===== src/rtl/dmg_dma_pkg.sv =====
// Shared types and defaults for the OAM DMA engine.
package dmg_dma_pkg;

    typedef enum logic [1:0] {IDLE, SETUP, RUN} dma_state_t;

    localparam int unsigned DMA_LEN_DEF    = 160;
    localparam int unsigned SETUP_MCYC_DEF = 1;
    localparam logic [15:0] DMA_REG_ADDR   = 16'hFF46;
    localparam logic [2:0]  VRAM_PAGE_HI   = 3'b100;

endpackage


===== src/rtl/oam_dma_counter.sv =====
// Byte counter for the OAM DMA copy: clear, advance, and a terminal flag at the last byte.
module oam_dma_counter
    import dmg_dma_pkg::*;
#(
    parameter int unsigned DMA_LEN = DMA_LEN_DEF
) (
    input  logic       i_clk,
    input  logic       i_reset,
    input  logic       i_clear,
    input  logic       i_advance,
    output logic [7:0] o_cnt,
    output logic       o_term
);

    logic [7:0] r_cnt;

    always_ff @(posedge i_clk or posedge i_reset) begin
        if (i_reset) begin
            r_cnt <= 8'd0;
        end else if (i_clear) begin
            r_cnt <= 8'd0;
        end else if (i_advance) begin
            r_cnt <= r_cnt + 8'd1;
        end
    end

    assign o_cnt  = r_cnt;
    assign o_term = (r_cnt == 8'(DMA_LEN - 1));

endmodule


===== src/rtl/oam_dma_ctrl.sv =====
// OAM DMA initiator: FF46 write latches a source page, then copies DMA_LEN bytes into OAM,
// one byte per M-cycle, after SETUP_MCYC setup M-cycles.
module oam_dma_ctrl
    import dmg_dma_pkg::*;
#(
    parameter int unsigned DMA_LEN    = DMA_LEN_DEF,
    parameter int unsigned SETUP_MCYC = SETUP_MCYC_DEF,
    parameter logic [15:0] REG_ADDR   = DMA_REG_ADDR
) (
    input  logic        i_clk,
    input  logic        i_reset,
    input  logic        i_mcyc,
    input  logic [15:0] i_cpu_a,
    input  logic [7:0]  i_cpu_d,
    input  logic        i_cpu_wr,
    input  logic        i_cpu_rd,
    output logic [7:0]  o_reg_q,
    output logic        o_reg_oe,
    output logic [15:0] o_dma_a,
    output logic        o_dma_run,
    output logic        o_oam_addr_ndma,
    output logic        o_vram_to_oam,
    output logic        o_dma_ext,
    output logic        o_dma_wr
);

    dma_state_t  r_state;
    logic [7:0]  r_src;
    logic [7:0]  r_src_act;
    logic [7:0]  r_setup;
    logic        r_pend;
    logic        r_run;
    logic        r_vram;
    logic        r_wr;
    logic [15:0] r_dma_a;

    logic        w_reg_wr;
    logic        w_start;
    logic        w_byte;
    logic [7:0]  w_cnt;
    logic        w_term;

    assign w_reg_wr = i_cpu_wr && (i_cpu_a == REG_ADDR);
    // A pending trigger pre-empts any byte on the same M-cycle, which is what aborts a copy.
    assign w_start  = i_mcyc && r_pend;
    assign w_byte   = i_mcyc && !r_pend &&
                      (((r_state == SETUP) && (r_setup <= 8'd1)) || (r_state == RUN));

    oam_dma_counter #(
        .DMA_LEN (DMA_LEN)
    ) u_counter (
        .i_clk     (i_clk),
        .i_reset   (i_reset),
        .i_clear   (w_start),
        .i_advance (w_byte),
        .o_cnt     (w_cnt),
        .o_term    (w_term)
    );

    always_ff @(posedge i_clk or posedge i_reset) begin
        if (i_reset) begin
            r_state   <= IDLE;
            r_src     <= 8'hFF;
            r_src_act <= 8'hFF;
            r_setup   <= 8'd0;
            r_pend    <= 1'b0;
            r_run     <= 1'b0;
            r_vram    <= 1'b0;
            r_wr      <= 1'b0;
            r_dma_a   <= 16'hFF00;
        end else begin
            r_wr <= 1'b0;
            if (w_reg_wr) begin
                r_src  <= i_cpu_d;
                r_pend <= 1'b1;
            end else if (w_start) begin
                r_pend <= 1'b0;
            end

            if (w_start) begin
                r_state   <= SETUP;
                r_setup   <= 8'(SETUP_MCYC);
                r_src_act <= r_src;
                r_run     <= 1'b1;
                r_vram    <= (r_src[7:5] == VRAM_PAGE_HI);
            end else if (w_byte) begin
                r_wr    <= 1'b1;
                r_dma_a <= {r_src_act, w_cnt};
                r_setup <= 8'd0;
                r_state <= w_term ? IDLE : RUN;
            end else if (i_mcyc && (r_state == SETUP)) begin
                r_setup <= r_setup - 8'd1;
            end else if (r_state == IDLE) begin
                // Run drops one clk after the final write strobe.
                r_run  <= 1'b0;
                r_vram <= 1'b0;
            end
        end
    end

    assign o_reg_q         = r_src;
    assign o_reg_oe        = i_cpu_rd && (i_cpu_a == REG_ADDR);
    assign o_dma_a         = r_dma_a;
    assign o_dma_run       = r_run;
    assign o_oam_addr_ndma = !r_run;
    assign o_vram_to_oam   = r_vram;
    assign o_dma_ext       = r_run && !r_vram;
    assign o_dma_wr        = r_wr;

endmodule


===== config.mk =====
export PLATFORM = asap7
export DESIGN_NAME = oam_dma_ctrl
export DESIGN_NICKNAME = d
export VERILOG_FILES = /design/src/rtl/dmg_dma_pkg.sv /design/src/rtl/oam_dma_counter.sv /design/src/rtl/oam_dma_ctrl.sv
export SDC_FILE = /design/constraint.sdc
export NUM_CORES = 1
export LEC_CHECK = 0
export ABC_CLOCK_PERIOD_IN_PS = 1279
export CORE_MARGIN = 1.2
export CORE_UTILIZATION = 50
export CORNER = WC
export CTS_BUF_LIST = BUFx4_ASAP7_75t_R BUFx8_ASAP7_75t_R
export DETAILED_ROUTE_END_ITERATION = 12
export DONT_BUFFER_PORTS = 1
export PLACE_DENSITY = 0.68
export REMOVE_ABC_BUFFERS = 1
export SETUP_SLACK_MARGIN = 15.0
export SLEW_MARGIN = 5
export SYNTH_ARGS = -nofsm -noshare
export SYNTH_HDL_FRONTEND = slang
export SYNTH_SLANG_ARGS = --single-unit
export TNS_END_PERCENT = 10

===== constraint.sdc =====
# times in ps, capacitances in fF
create_clock -name i_clk -period 1279 [get_ports i_clk]
set_clock_uncertainty 5 [all_clocks]
set_input_delay 255.8 -clock i_clk [delete_from_list [all_inputs] [get_ports i_clk]]
set_output_delay 255.8 -clock i_clk [all_outputs]
set_load 5 [all_outputs]

# After elaboration in Yosys (flattened, before gate mapping)
# Cells that the tools add are included.
[totals]
out_inout_bits = 30
ff_bits = 54
wordCells = 57
in_bits = 29
[classes]
n_bitwise = 1
add_sub_neg = 2
muxes = 17
reduce_logical = 19
eq_ne = 7
magnitude_cmp = 1
[op_table]
columns = ["operator", "n"]
rows = [
  ["$mux W8", 5],
  ["$eq A16 B16 Y1 const B", 1],
  ["$mux W1", 9],
  ["$add A8 B1 Y8 const B", 1],
  ["$eq A8 B8 Y1 const B", 1],
  ["$le A8 B1 Y1 const B", 1],
  ["$logic_and A1 B1 Y1", 8],
  ["$sub A8 B1 Y8 const B", 1],
  ["$mux W2", 3],
  ["$reduce_bool A2 Y1", 3],
  ["$ne A2 B1 Y1 const B", 2],
  ["$eq A3 B3 Y1 const B", 1],
  ["$logic_not A1 Y1", 3],
  ["$reduce_and A3 Y1", 1],
  ["$reduce_bool A3 Y1", 1],
  ["$eq A2 B1 Y1 const B", 1],
  ["$eq A2 B2 Y1 const B", 1],
  ["$logic_not A2 Y1", 1],
  ["$reduce_and A2 Y1", 1],
  ["$logic_or A1 B1 Y1", 1],
  ["$not A1 Y1", 1],
]

# Depth between registers and ports, before layout
# Gate-level depths: netlist of the first run.
[depth]
word_depth = 6
depth_mapped = 8
mapped_depth_nobuf = 6

# By module
# A second synthesis of the first run with hierarchy kept.
[unflattened]
hier_cells = 271
area_unflattened_um2 = 39.862
[modules_own_cells]
columns = ["module", "instances", "cells_each", "seq_area_each_um2", "area_per_inst_um2"]
rows = [
  ["oam_dma_ctrl", 1, 227, 17.438, 33.621],
  ["oam_dma_counter", 1, 44, 3.033, 6.240],
]

# Least setup slack after synthesis of the first run
# OpenSTA, ideal clock, no wires.
[synth_timing]
path_kind = "input port to output port"
startpoint = "input i_cpu_a[1]"
endpoint = "output o_reg_oe"
n_path_buf = 0
cell_stages = 4
arrival_ps = 427.5
required_time_ps = 1018.2
slack_ps = 590.7
path_cell_list = "INVx1 OR4x1 OR4x1 NOR2x1"
[synth_between]
elab_chain_len = 2
[synth_rtl]
columns = ["element", "line", "text"]
rows = [
  ["from (decl)", "oam_dma_ctrl.sv:13", "input logic [15:0] i_cpu_a,"],
  ["$eq A16 B16 Y1", "oam_dma_ctrl.sv:102", "assign o_reg_oe = i_cpu_rd && (i_cpu_a == REG_ADDR);"],
  ["$logic_and A1 B1 Y1", "oam_dma_ctrl.sv:102", ""],
  ["to (decl)", "oam_dma_ctrl.sv:18", "output logic o_reg_oe,"],
]
# Every way passes these cells.

# Final worst setup path of the first run
# Ends and elaborated chain as after synthesis.

==> flow_metrics.env, run 1 <==
export IMPL_status="complete, no violations"
export IMPL_ys_seq_area_frac=0.539
export IMPL_p_clk_frac=0.229
export IMPL_maxSlewViolCount=0
export IMPL_crit_type="in2out"
export IMPL_wl_um=601
export IMPL_cp_arrival_ps=436
export IMPL_syn_area_per_cell_um2=0.148
export IMPL_seq_power_share=0.481
export IMPL_whs_path_depth=1
export IMPL_hold_viol_final=0
export IMPL_switchingPower_mw=0.0349
export IMPL_relSlewSlack=0.270
export IMPL_core_region_area_um2=72.3
export IMPL_die_w_um=11.1
export IMPL_synth_cell_types=28
export IMPL_wl_m4_um=68
export IMPL_reg2reg_depth=6
export IMPL_hold_buffers=0
export IMPL_min_period_over_period=0.545
export IMPL_fin_util=0.578
export IMPL_wl_m3_um=284
export IMPL_cp_end_kind="primary output"
export IMPL_r2r_slack_ps=697
export IMPL_grt_max_degree=40
export IMPL_gp_congestion=0.559
export IMPL_cts_tree="built"
export IMPL_globalRouteTotalUtil=0.0627
export IMPL_dr_first_iter_drc_count=63
export IMPL_cts_buffer_depth=2
export IMPL_tightest_slew_ps=234
export IMPL_whs_ps=76.6
export IMPL_synth_area_um2=38.0
export IMPL_diodes=0
export IMPL_power_share_combinational=0.289
export IMPL_fmax_ghz=1.44
export IMPL_r2r_end="o_dma_a[1]"
export IMPL_cpLargestDelayFamily="simple AND/OR/NAND/NOR gates"
export IMPL_worst_path_buf_inv=1
export IMPL_drc=0
export IMPL_cts_inserted_buffers=5
export IMPL_vias_per_cell=6.24
export IMPL_drtAntennaViolNets=0
export IMPL_num_vias=2291
export IMPL_num_io_pins=59
export IMPL_hold_path_class="reg2reg"
export IMPL_wl_m2_um=223
export IMPL_rows=31
export IMPL_fin_crit_ps=697
export IMPL_port_buffers=0
export IMPL_crit_required_ps=1018
export IMPL_dpl_hpwl_um=445
export IMPL_root_buffer="BUFx4"
export IMPL_power_density_nw_per_um2=2290
export IMPL_h_tree_depth=2
export IMPL_worstPathMaxFanout=2
export IMPL_cts_sinks=54
export IMPL_leakage_nw=397
export IMPL_cts_resized_gates=0
export IMPL_start_kind="primary input"
export IMPL_hold_start="o_dma_a[0]"
export IMPL_finalSetupTns_ps=0
export IMPL_grt_first_pass_wirelength_mm=1.01
export IMPL_cts_clk_slew_worst_paths_ps=41
export IMPL_crit_path_cell_trace="INVx1 -> OR4x1 -> OR4x1 -> NOR2x1"
export IMPL_finalSetupViolations=0
export IMPL_holdPathEnd="o_dma_a[0]"
export IMPL_synth_seq_cells=54
export IMPL_worst_path_most_repeated_cell="OR4x1"
export IMPL_avgRoutedWirePerCell_um=1.64
export IMPL_die_y_um=11.1
export IMPL_internal_power_mw=0.0604
export IMPL_slowest_stage="OR4x1"
export IMPL_place_inst=359
export IMPL_postCtsSetupBuffers=0
export IMPL_clock_latency_ps=85
export IMPL_syn_inst=257
export IMPL_grt_pass1_vias=2169
export IMPL_peakVddDrop_mv=0.598
export IMPL_final_cells=367
export IMPL_dieArea_um2=124
export IMPL_drv_cap=0
export IMPL_layout_drive_gt1_share=0.223
export IMPL_worstReg2RegStart="r_setup[2]"
export IMPL_rsz0062_at_grt="false"
export IMPL_yosysWarnings=1
export IMPL_start_util=0.525
export IMPL_layout_common_cells="DFFASRHQNx1 (54), TIEHIx1 (54), INVx1 (43), NAND2x1 (36), OA21x2 (35)"
export IMPL_area_delta_synth_final_pct=9.94
export IMPL_final_nets=333
export IMPL_switching_share=0.365
export IMPL_grt_overflow_total=0
export IMPL_critPathMaxStageDelay_ps=64
export IMPL_drtPass1Iterations=2
per-layer routing:
| layer | up-vias | global-route usage | share of wire |
|---|---|---|---|
| M6 | 0 | 0 | 0 |
| M5 | 0 | 0.0198 | 0.042 |
| M7 | - | 0 | 0 |
| M3 | 136 | 0.121 | 0.47 |
| M2 | 1272 | 0.135 | 0.37 |
| M4 | 28 | 0.0331 | 0.11 |
| M1 | 855 | - | - |
area by class of cell:
class                   count  area (um^2)
clock buffers               7        0.860
tie cells                  54         2.36
repair buffers              2        0.146
clock inverters             1        0.102
well taps                  62         1.81
flip-flops and latches     54         20.5
fillers                   398         30.5
inverters                  45         2.03
multi-input cells         142         14.0
state kept, by name (all words and copies together), names as in the netlist:
signal	count
r_state	2
o_dma_run	1
o_vram_to_oam	1
o_dma_wr	1
r_src_act	8
o_reg_q	8
o_dma_a	16
u_counter.o_cnt	8
r_setup	8
r_pend	1
cells in the mapped netlist:
cell type    count  area (um^2)
OAI22x1          1        0.146
DFFASRHQNx1     54         20.5
OR2x2            1       0.0875
AND2x2           9        0.787
OAI21x1          6        0.700
OR3x1            5        0.437
NAND2x1         36         3.15
BUFx12f          1        0.262
AND3x1          14         1.22
TIEHIx1          1       0.0437
AND3x2           1        0.102
INVx1           44         1.92
OA21x2          35         3.57
BUFx6f           2        0.292
AO21x2           1        0.102
XNOR2x2          5        0.802
AND5x1           2        0.233
BUFx3            4        0.350
AND4x1           2        0.204
OR5x1            2        0.233
INVx3            1       0.0729
NOR2x1           6        0.525
AO32x1           1        0.117
OA211x2          4        0.467
AO21x1           4        0.350
OR4x1            4        0.408
BUFx2            8        0.583
AOI21x1          3        0.350
stage by stage:
stage | setup slack (ps) | area (um^2) | total power [mW]
CTS | 583 | 41.8 | 0.0966
floorplan | 591 | 38.8 | 0.0721
global placement | 585 | 40.8 | 0.0747
finish | 582 | 41.8 | 0.0958
detailed placement | 582 | 40.8 | 0.0750
global route | 578 | 41.8 | 0.0991
cells by family after synthesis:
logic type / share of synthesized area
other: 0.00115
and+or+nand+nor: 0.195
AOI/OAI and AO/OA: 0.153
DFF: 0.539
xor gates and xnor gates: 0.0211
buffers and inverters: 0.0917
power by group through the flow:
stage	combinational [mW]	clock [mW]	sequential [mW]
3_5_place_dp	0.0279	0	0.0471
3_3_place_gp	0.0276	0	0.0471
4_1_cts	0.0280	0.0225	0.0461
6_report	0.0277	0.0220	0.0461
2_1_floorplan	0.0257	0	0.0465
5_1_grt	0.0291	0.0235	0.0465
worst max path at each step:
stage | start | endpoint | slack, ps | cells past startpoint
floorplan | i_cpu_a[1] | o_reg_oe | 591 | 4
global placement | i_cpu_a[1] | o_reg_oe | 585 | 4
detailed placement | i_cpu_a[1] | o_reg_oe | 582 | 4
CTS | i_cpu_a[1] | o_reg_oe | 583 | 4
global route | i_cpu_a[1] | o_reg_oe | 578 | 4
finish | i_cpu_a[1] | o_reg_oe | 582 | 4
No activity file was read; power rests on OpenSTA's default activity.
==> inputs of run 2 (changes only) <==
--- a/config.mk
+++ b/config.mk
@@ -5,7 +5,7 @@
 export SDC_FILE = /design/constraint.sdc
 export NUM_CORES = 1
 export LEC_CHECK = 0
-export ABC_CLOCK_PERIOD_IN_PS = 1279
+export ABC_CLOCK_PERIOD_IN_PS = 701
 export CORE_MARGIN = 1.2
 export CORE_UTILIZATION = 50
 export CORNER = WC
==> constraint.sdc (replaced) <==
# times in ps, capacitances in fF
create_clock -name i_clk -period 701 [get_ports i_clk]
set_clock_uncertainty 5 [all_clocks]
set_input_delay 140.2 -clock i_clk [delete_from_list [all_inputs] [get_ports i_clk]]
set_output_delay 140.2 -clock i_clk [all_outputs]
set_load 5 [all_outputs]
==> run 2 against run 1 <==
Net effect:
- sequential share of layout area up 0.15 points
- critical path type is now reg2out
- worst hold slack got worse by 44 ps
- sequential cell count did not move
- worst setup slack lost 400 ps
- register-to-register slack got worse by 480 ps
- critical path depth fell by 2
- critical endpoint is now o_dma_ext
- via count down 0.74%
- core utilization is 0.18 points lower
- clock power rose by 58%
- cell area fell by 0.31%
- global-route usage down 0.057 points
- first-iteration DRC count fell by 33%
==> flow_metrics.env, run 2 (synthesis results as in run 1) <==
export IMPL_cts_resized_gates=0
export IMPL_seq_power_share=0.495
export IMPL_cts_inserted_buffers=5
export IMPL_power_share_combinational=0.300
export IMPL_total_power_mw=0.169
export IMPL_dieArea_um2=124
export IMPL_power_density_nw_per_um2=4060
export IMPL_hold_start="i_mcyc"
export IMPL_switchingPower_mw=0.0649
export IMPL_core_region_area_um2=72.3
export IMPL_layout_drive_gt1_share=0.225
export IMPL_root_buffer="BUFx4"
export IMPL_r2r_slack_ps=221
export IMPL_relSlewSlack=0.275
export IMPL_crit_type="reg2out"
export IMPL_gp_congestion=0.556
export IMPL_cts_clk_slew_worst_paths_ps=45
export IMPL_fillers=423
export IMPL_die_w_um=11.1
export IMPL_m2_usage=0.135
export IMPL_diodes=0
export IMPL_holdPathEnd="r_pend"
export IMPL_cts_tree="built"
export IMPL_dpl_hpwl_um=435
export IMPL_m4_usage=0.0357
export IMPL_top_usage_layer="M2"
export IMPL_hold_path_class="in2reg"
export IMPL_finalSetupViolations=0
export IMPL_postCtsSetupBuffers=0
export IMPL_cp_end_kind="primary output"
export IMPL_layout_common_cells="DFFASRHQNx1 (54), TIEHIx1 (54), INVx1 (43), NAND2x1 (36), OA21x2 (35)"
export IMPL_grt_overflow_total=0
export IMPL_use_m3=0.118
export IMPL_rows=31
export IMPL_leakage_nw=394
export IMPL_crit_path_cell_trace="INVx1 -> AND2x2"
export IMPL_clock_latency_ps=85
export IMPL_p_clk_frac=0.205
export IMPL_start_util=0.525
export IMPL_cts_buffer_depth=2
export IMPL_critPathMaxStageDelay_ps=138
export IMPL_rsz0062_at_grt="false"
export IMPL_die_y_um=11.1
export IMPL_port_buffers=0
export IMPL_status="complete, no violations"
export IMPL_cp_arrival_ps=369
export IMPL_grt_max_degree=42
export IMPL_min_period_over_period=0.734
export IMPL_crit_required_ps=556
export IMPL_tightest_slew_ps=232
export IMPL_switching_share=0.384
export IMPL_worst_path_buf_inv=1
export IMPL_slowest_stage="DFFASRHQNx1"
export IMPL_internal_power_mw=0.104
export IMPL_fmax_ghz=1.94
export IMPL_fin_crit_ps=514
export IMPL_hold_buffers=0
export IMPL_grt_first_pass_wirelength_mm=1.01
export IMPL_final_nets=334
export IMPL_area_delta_synth_final_pct=9.59
export IMPL_cpLargestDelayFamily="flip-flops"
export IMPL_cts_sinks=54
export IMPL_hold_viol_final=0
export IMPL_dr_first_iter_drc_count=42
export IMPL_num_vias=2274
export IMPL_start_kind="register"
export IMPL_r2r_end="u_counter.o_cnt[0]"
export IMPL_num_io_pins=59
export IMPL_final_cell_area_um2=41.6
export IMPL_wl_um=596
export IMPL_drv_cap=0
export IMPL_reg2reg_depth=6
export IMPL_drtPass1Iterations=2
export IMPL_vias_per_cell=6.18
export IMPL_dpl_cell_area_um2=40.9
export IMPL_drc=0
export IMPL_whs_path_depth=1
export IMPL_peakVddDrop_mv=1.22
export IMPL_worstPathMaxFanout=3
export IMPL_largest_register_ffs=16
export IMPL_drtAntennaViolNets=0
export IMPL_finalSetupTns_ps=0
export IMPL_worstReg2RegStart="r_setup[2]"
export IMPL_path_depth=2
export IMPL_grt_pass1_vias=2156
export IMPL_h_tree_depth=2
export IMPL_avgRoutedWirePerCell_um=1.62
export IMPL_maxSlewViolCount=0
export IMPL_globalRouteTotalUtil=0.0621
==> run 2: stage by stage <==
step            util  hold slack (ps)  std cells  setup slack [ps]
2_1_floorplan      -             75.7        295               161
3_3_place_gp   0.565             80.4        360               218
3_5_place_dp   0.565             80.8        360               213
4_1_cts        0.576             30.2        368               183
5_1_grt        0.576             26.6        368               175
6_report       0.576             32.4        368               187
==> run 2: power by group through the flow <==
stage / registers, mW / clock network [mW] / logic (mW)
after floorplan: 0.0847 / 0 / 0.0466
after global placement: 0.0858 / 0 / 0.0505
after detailed placement: 0.0858 / 0 / 0.0509
after CTS: 0.0838 / 0.0355 / 0.0511
after global routing: 0.0845 / 0.0374 / 0.0536
final: 0.0837 / 0.0348 / 0.0507
==> run 2: layout make-up <==
type | count | area [um^2] | area share
clock inverter | 3 | 0.248 | 0.00595
tie | 54 | 2.36 | 0.0567
inverter | 45 | 2.03 | 0.0487
clock buffer | 5 | 0.510 | 0.0123
timing repair buffer | 3 | 0.219 | 0.00525
tap | 62 | 1.81 | 0.0434
multi-input combinational | 142 | 14.0 | 0.336
sequential | 54 | 20.5 | 0.492
==> run 2: routing by layer <==
layer  wire length, um  share of wire
M2                 219           0.37
M3                 284           0.48
M4                  72           0.12
M5                  20          0.034
M6                   0              0
M7                   0              0
==> run 2: how the worst max path moves through the flow <==
stage	startpoint	to	slack (ps)
3_5_place_dp	i_cpu_a[1]	o_reg_q[6]	213
5_1_grt	o_dma_run	o_dma_ext	175
2_1_floorplan	i_reset	o_dma_a[10]	161
6_report	o_dma_run	o_dma_ext	187
3_3_place_gp	i_cpu_a[1]	o_reg_q[1]	218
4_1_cts	o_dma_run	o_dma_ext	183
==> inputs of run 3 (changes only) <==
--- a/config.mk
+++ b/config.mk
@@ -5,7 +5,8 @@
 export SDC_FILE = /design/constraint.sdc
 export NUM_CORES = 1
 export LEC_CHECK = 0
-export ABC_CLOCK_PERIOD_IN_PS = 701
+export ABC_AREA = 1
+export ABC_CLOCK_PERIOD_IN_PS = 495
 export CORE_MARGIN = 1.2
 export CORE_UTILIZATION = 50
 export CORNER = WC
==> constraint.sdc (replaced) <==
# times in ps, capacitances in fF
create_clock -name i_clk -period 495 [get_ports i_clk]
set_clock_uncertainty 5 [all_clocks]
set_input_delay 99 -clock i_clk [delete_from_list [all_inputs] [get_ports i_clk]]
set_output_delay 99 -clock i_clk [all_outputs]
set_load 5 [all_outputs]
==> run 3 against run 2 <==
Net effect:
- core utilization rose by 1.0 points
- non-clock buffer count rose by 9
- first-iteration DRC count grew 62%
- sequential power grew 46%
- global-route usage is 0.18 points higher
- sequential share of layout area is 2.9 points lower
- worst setup slack got worse by 130 ps
- via count grew 5.6%
- combinational power is 110% higher
- critical path depth rose by 5
- register-to-register slack got worse by 170 ps
- area after synthesis rose by 2.9%
==> flow_metrics.env, run 3 <==
export IMPL_status="complete, no violations"
export IMPL_switchingPower_mw=0.118
export IMPL_peakVddDrop_mv=2.26
export IMPL_globalRouteTotalUtil=0.0639
export IMPL_synth_area_um2=39.1
export IMPL_dr_first_iter_drc_count=68
export IMPL_root_buffer="BUFx4"
export IMPL_ys_seq_area_frac=0.523
export IMPL_fin_util=0.586
export IMPL_grt_overflow_total=0
export IMPL_hold_start="i_cpu_d[1]"
export IMPL_drtAntennaViolNets=0
export IMPL_tightest_slew_ps=226
export IMPL_whs_path_depth=2
export IMPL_synthArstFlopShare=1.00
export IMPL_synthFlopType="DFFASRHQNx1"
export IMPL_hold_viol_final=0
export IMPL_area_delta_synth_final_pct=13.2
export IMPL_grt_max_degree=43
export IMPL_postCtsSetupBuffers=0
export IMPL_cp_end_kind="register"
export IMPL_cts_buffer_depth=2
export IMPL_start_kind="register"
export IMPL_relSlewSlack=0.295
export IMPL_vias_per_cell=6.07
export IMPL_synth_comb_area_leader="simple AND/OR/NAND/NOR gates"
export IMPL_crit_type="reg2reg"
export IMPL_synth_xor_area_frac=0.0287
export IMPL_synth_seq_cells=54
export IMPL_synth_top_cell_area_share=0.523
export IMPL_cts_clk_slew_worst_paths_ps=46
export IMPL_fmax_ghz=2.28
export IMPL_syn_inst=267
export IMPL_synth_common_cells="DFFASRHQNx1 (54), INVx1 (48), NOR2x1 (36)"
export IMPL_min_period_over_period=0.887
export IMPL_synth_cell_types=29
export IMPL_internal_power_mw=0.156
export IMPL_die_y_um=11.2
export IMPL_die_w_um=11.2
export IMPL_worstReg2RegStart="r_setup[3]"
export IMPL_dpl_hpwl_um=461
export IMPL_synthAdderAreaFrac=0
export IMPL_synth_compound_area_frac=0.150
export IMPL_drc=0
export IMPL_worstPathMaxFanout=9
export IMPL_yosysWarnings=1
export IMPL_cts_sinks=54
export IMPL_yosysTopAreaCell="DFFASRHQNx1"
export IMPL_core_region_area_um2=75.6
export IMPL_clock_latency_ps=85
export IMPL_final_nets=361
export IMPL_syn_area_per_cell_um2=0.146
export IMPL_holdPathEnd="o_reg_q[1]"
export IMPL_cp_arrival_ps=485
export IMPL_wl_um=622
export IMPL_drtPass1Iterations=4
export IMPL_finalSetupViolations=0
export IMPL_synth_simple_area_share=0.214
export IMPL_dpl_cell_area_um2=43.1
export IMPL_port_buffers=0
export IMPL_r2r_end="u_counter.o_cnt[5]"
export IMPL_p_clk_frac=0.175
export IMPL_drv_cap=0
export IMPL_rsz0062_at_grt="false"
export IMPL_layout_drive_gt1_share=0.166
export IMPL_maxSlewViolCount=0
export IMPL_reg2reg_depth=7
export IMPL_dieArea_um2=126
export IMPL_hold_path_class="in2reg"
export IMPL_num_vias=2402
export IMPL_seq_power_share=0.446
export IMPL_power_density_nw_per_um2=6190
export IMPL_gp_congestion=0.533
export IMPL_largest_register_ffs=16
export IMPL_avgRoutedWirePerCell_um=1.57
export IMPL_final_cell_area_um2=44.3
export IMPL_crit_required_ps=541
export IMPL_cts_tree="built"
export IMPL_switching_share=0.429
export IMPL_grt_first_pass_wirelength_mm=1.05
export IMPL_leakage_nw=421
export IMPL_num_io_pins=59
export IMPL_rows=32
export IMPL_power_share_combinational=0.379
export IMPL_start_util=0.517
export IMPL_layout_common_cells="DFFASRHQNx1 (54), TIEHIx1 (54), INVx1 (47), NOR2x1 (36), AO21x1 (26)"
export IMPL_synthMostInstantiatedCell="DFFASRHQNx1"
export IMPL_fin_crit_ps=439
export IMPL_r2r_slack_ps=56
export IMPL_diodes=0
export IMPL_synthTopCellsByArea="DFFASRHQNx1 (52%), NOR2x1 (8.1%), AO21x1 (5.8%)"
export IMPL_cts_inserted_buffers=5
export IMPL_grt_pass1_vias=2276
export IMPL_h_tree_depth=2
[run 3: worst max-delay path by stage]
stage | from | end | depth (start not counted)
6_report | r_setup[3] | u_counter.o_cnt[5] | 7
5_1_grt | r_setup[3] | u_counter.o_cnt[2] | 7
4_1_cts | r_setup[3] | u_counter.o_cnt[5] | 7
3_5_place_dp | r_setup[3] | u_counter.o_cnt[5] | 7
3_3_place_gp | r_setup[3] | r_state[1] | 7
2_1_floorplan | i_reset | o_dma_a[10] | 1
[run 3: worst max-delay path: stages, from the launching register on]
cell and delay, ps:
DFFASRHQNx1 122, NAND2x2 36, NOR2x2 26, NAND2x2 20, OAI21x1 31, AOI21x1 85
INVx5 50, OAI22x1 29
[run 3: area by class of cell]
class	count	area [um^2]
tie cells	54	2.36
flip-flops and latches	54	20.5
repair buffers	12	0.962
fillers	412	31.3
inverters	54	2.58
clock buffers	5	0.510
well taps	64	1.87
clock inverters	2	0.175
multi-input cells	151	15.4
[run 3: repair_timing]
item                      4_1_cts  5_1_grt
hold buffers                    6        1
resized for setup               0        0
hold endpoints to repair        6        1
[run 3: logic make-up after synthesis]
group | after synthesis
AOI/OAI and AO/OA | 56
xor gates and xnor gates | 7
buffers and inverters | 61
DFF | 54
other | 1
and+or+nand+nor | 88
[run 3: per-stage QoR]
| step | cells | setup TNS [ps] | total power [mW] | worst slack, ps | hold slack [ps] |
|---|---|---|---|---|---|
| global route | 396 | 0 | 0.286 | 41.7 | 1.14 |
| global placement | 382 | 0 | 0.228 | 66.9 | 78.7 |
| finish | 396 | 0 | 0.274 | 56.1 | 1.65 |
| floorplan | 313 | -100 | 0.218 | -4.18 | 75.0 |
| CTS | 395 | 0 | 0.276 | 55.0 | 0.499 |
| detailed placement | 382 | 0 | 0.229 | 61.8 | 81.6 |
[run 3: metal layers]
layer	vias to the layer above	wire length [um]	part of all wire	global-route usage
M7	-	0	0	0
M1	895	-	-	-
M5	0	20	0.032	0.0176
M3	140	287	0.46	0.119
M4	24	84	0.14	0.0321
M2	1343	229	0.37	0.146
M6	0	0	0	0
[run 3: power groups by stage]
stage	registers (mW)	logic (mW)	clock network [mW]
floorplan	0.123	0.0946	0
global placement	0.125	0.103	0
detailed placement	0.125	0.104	0
CTS	0.122	0.105	0.0490
global route	0.124	0.110	0.0525
finish	0.122	0.104	0.0481
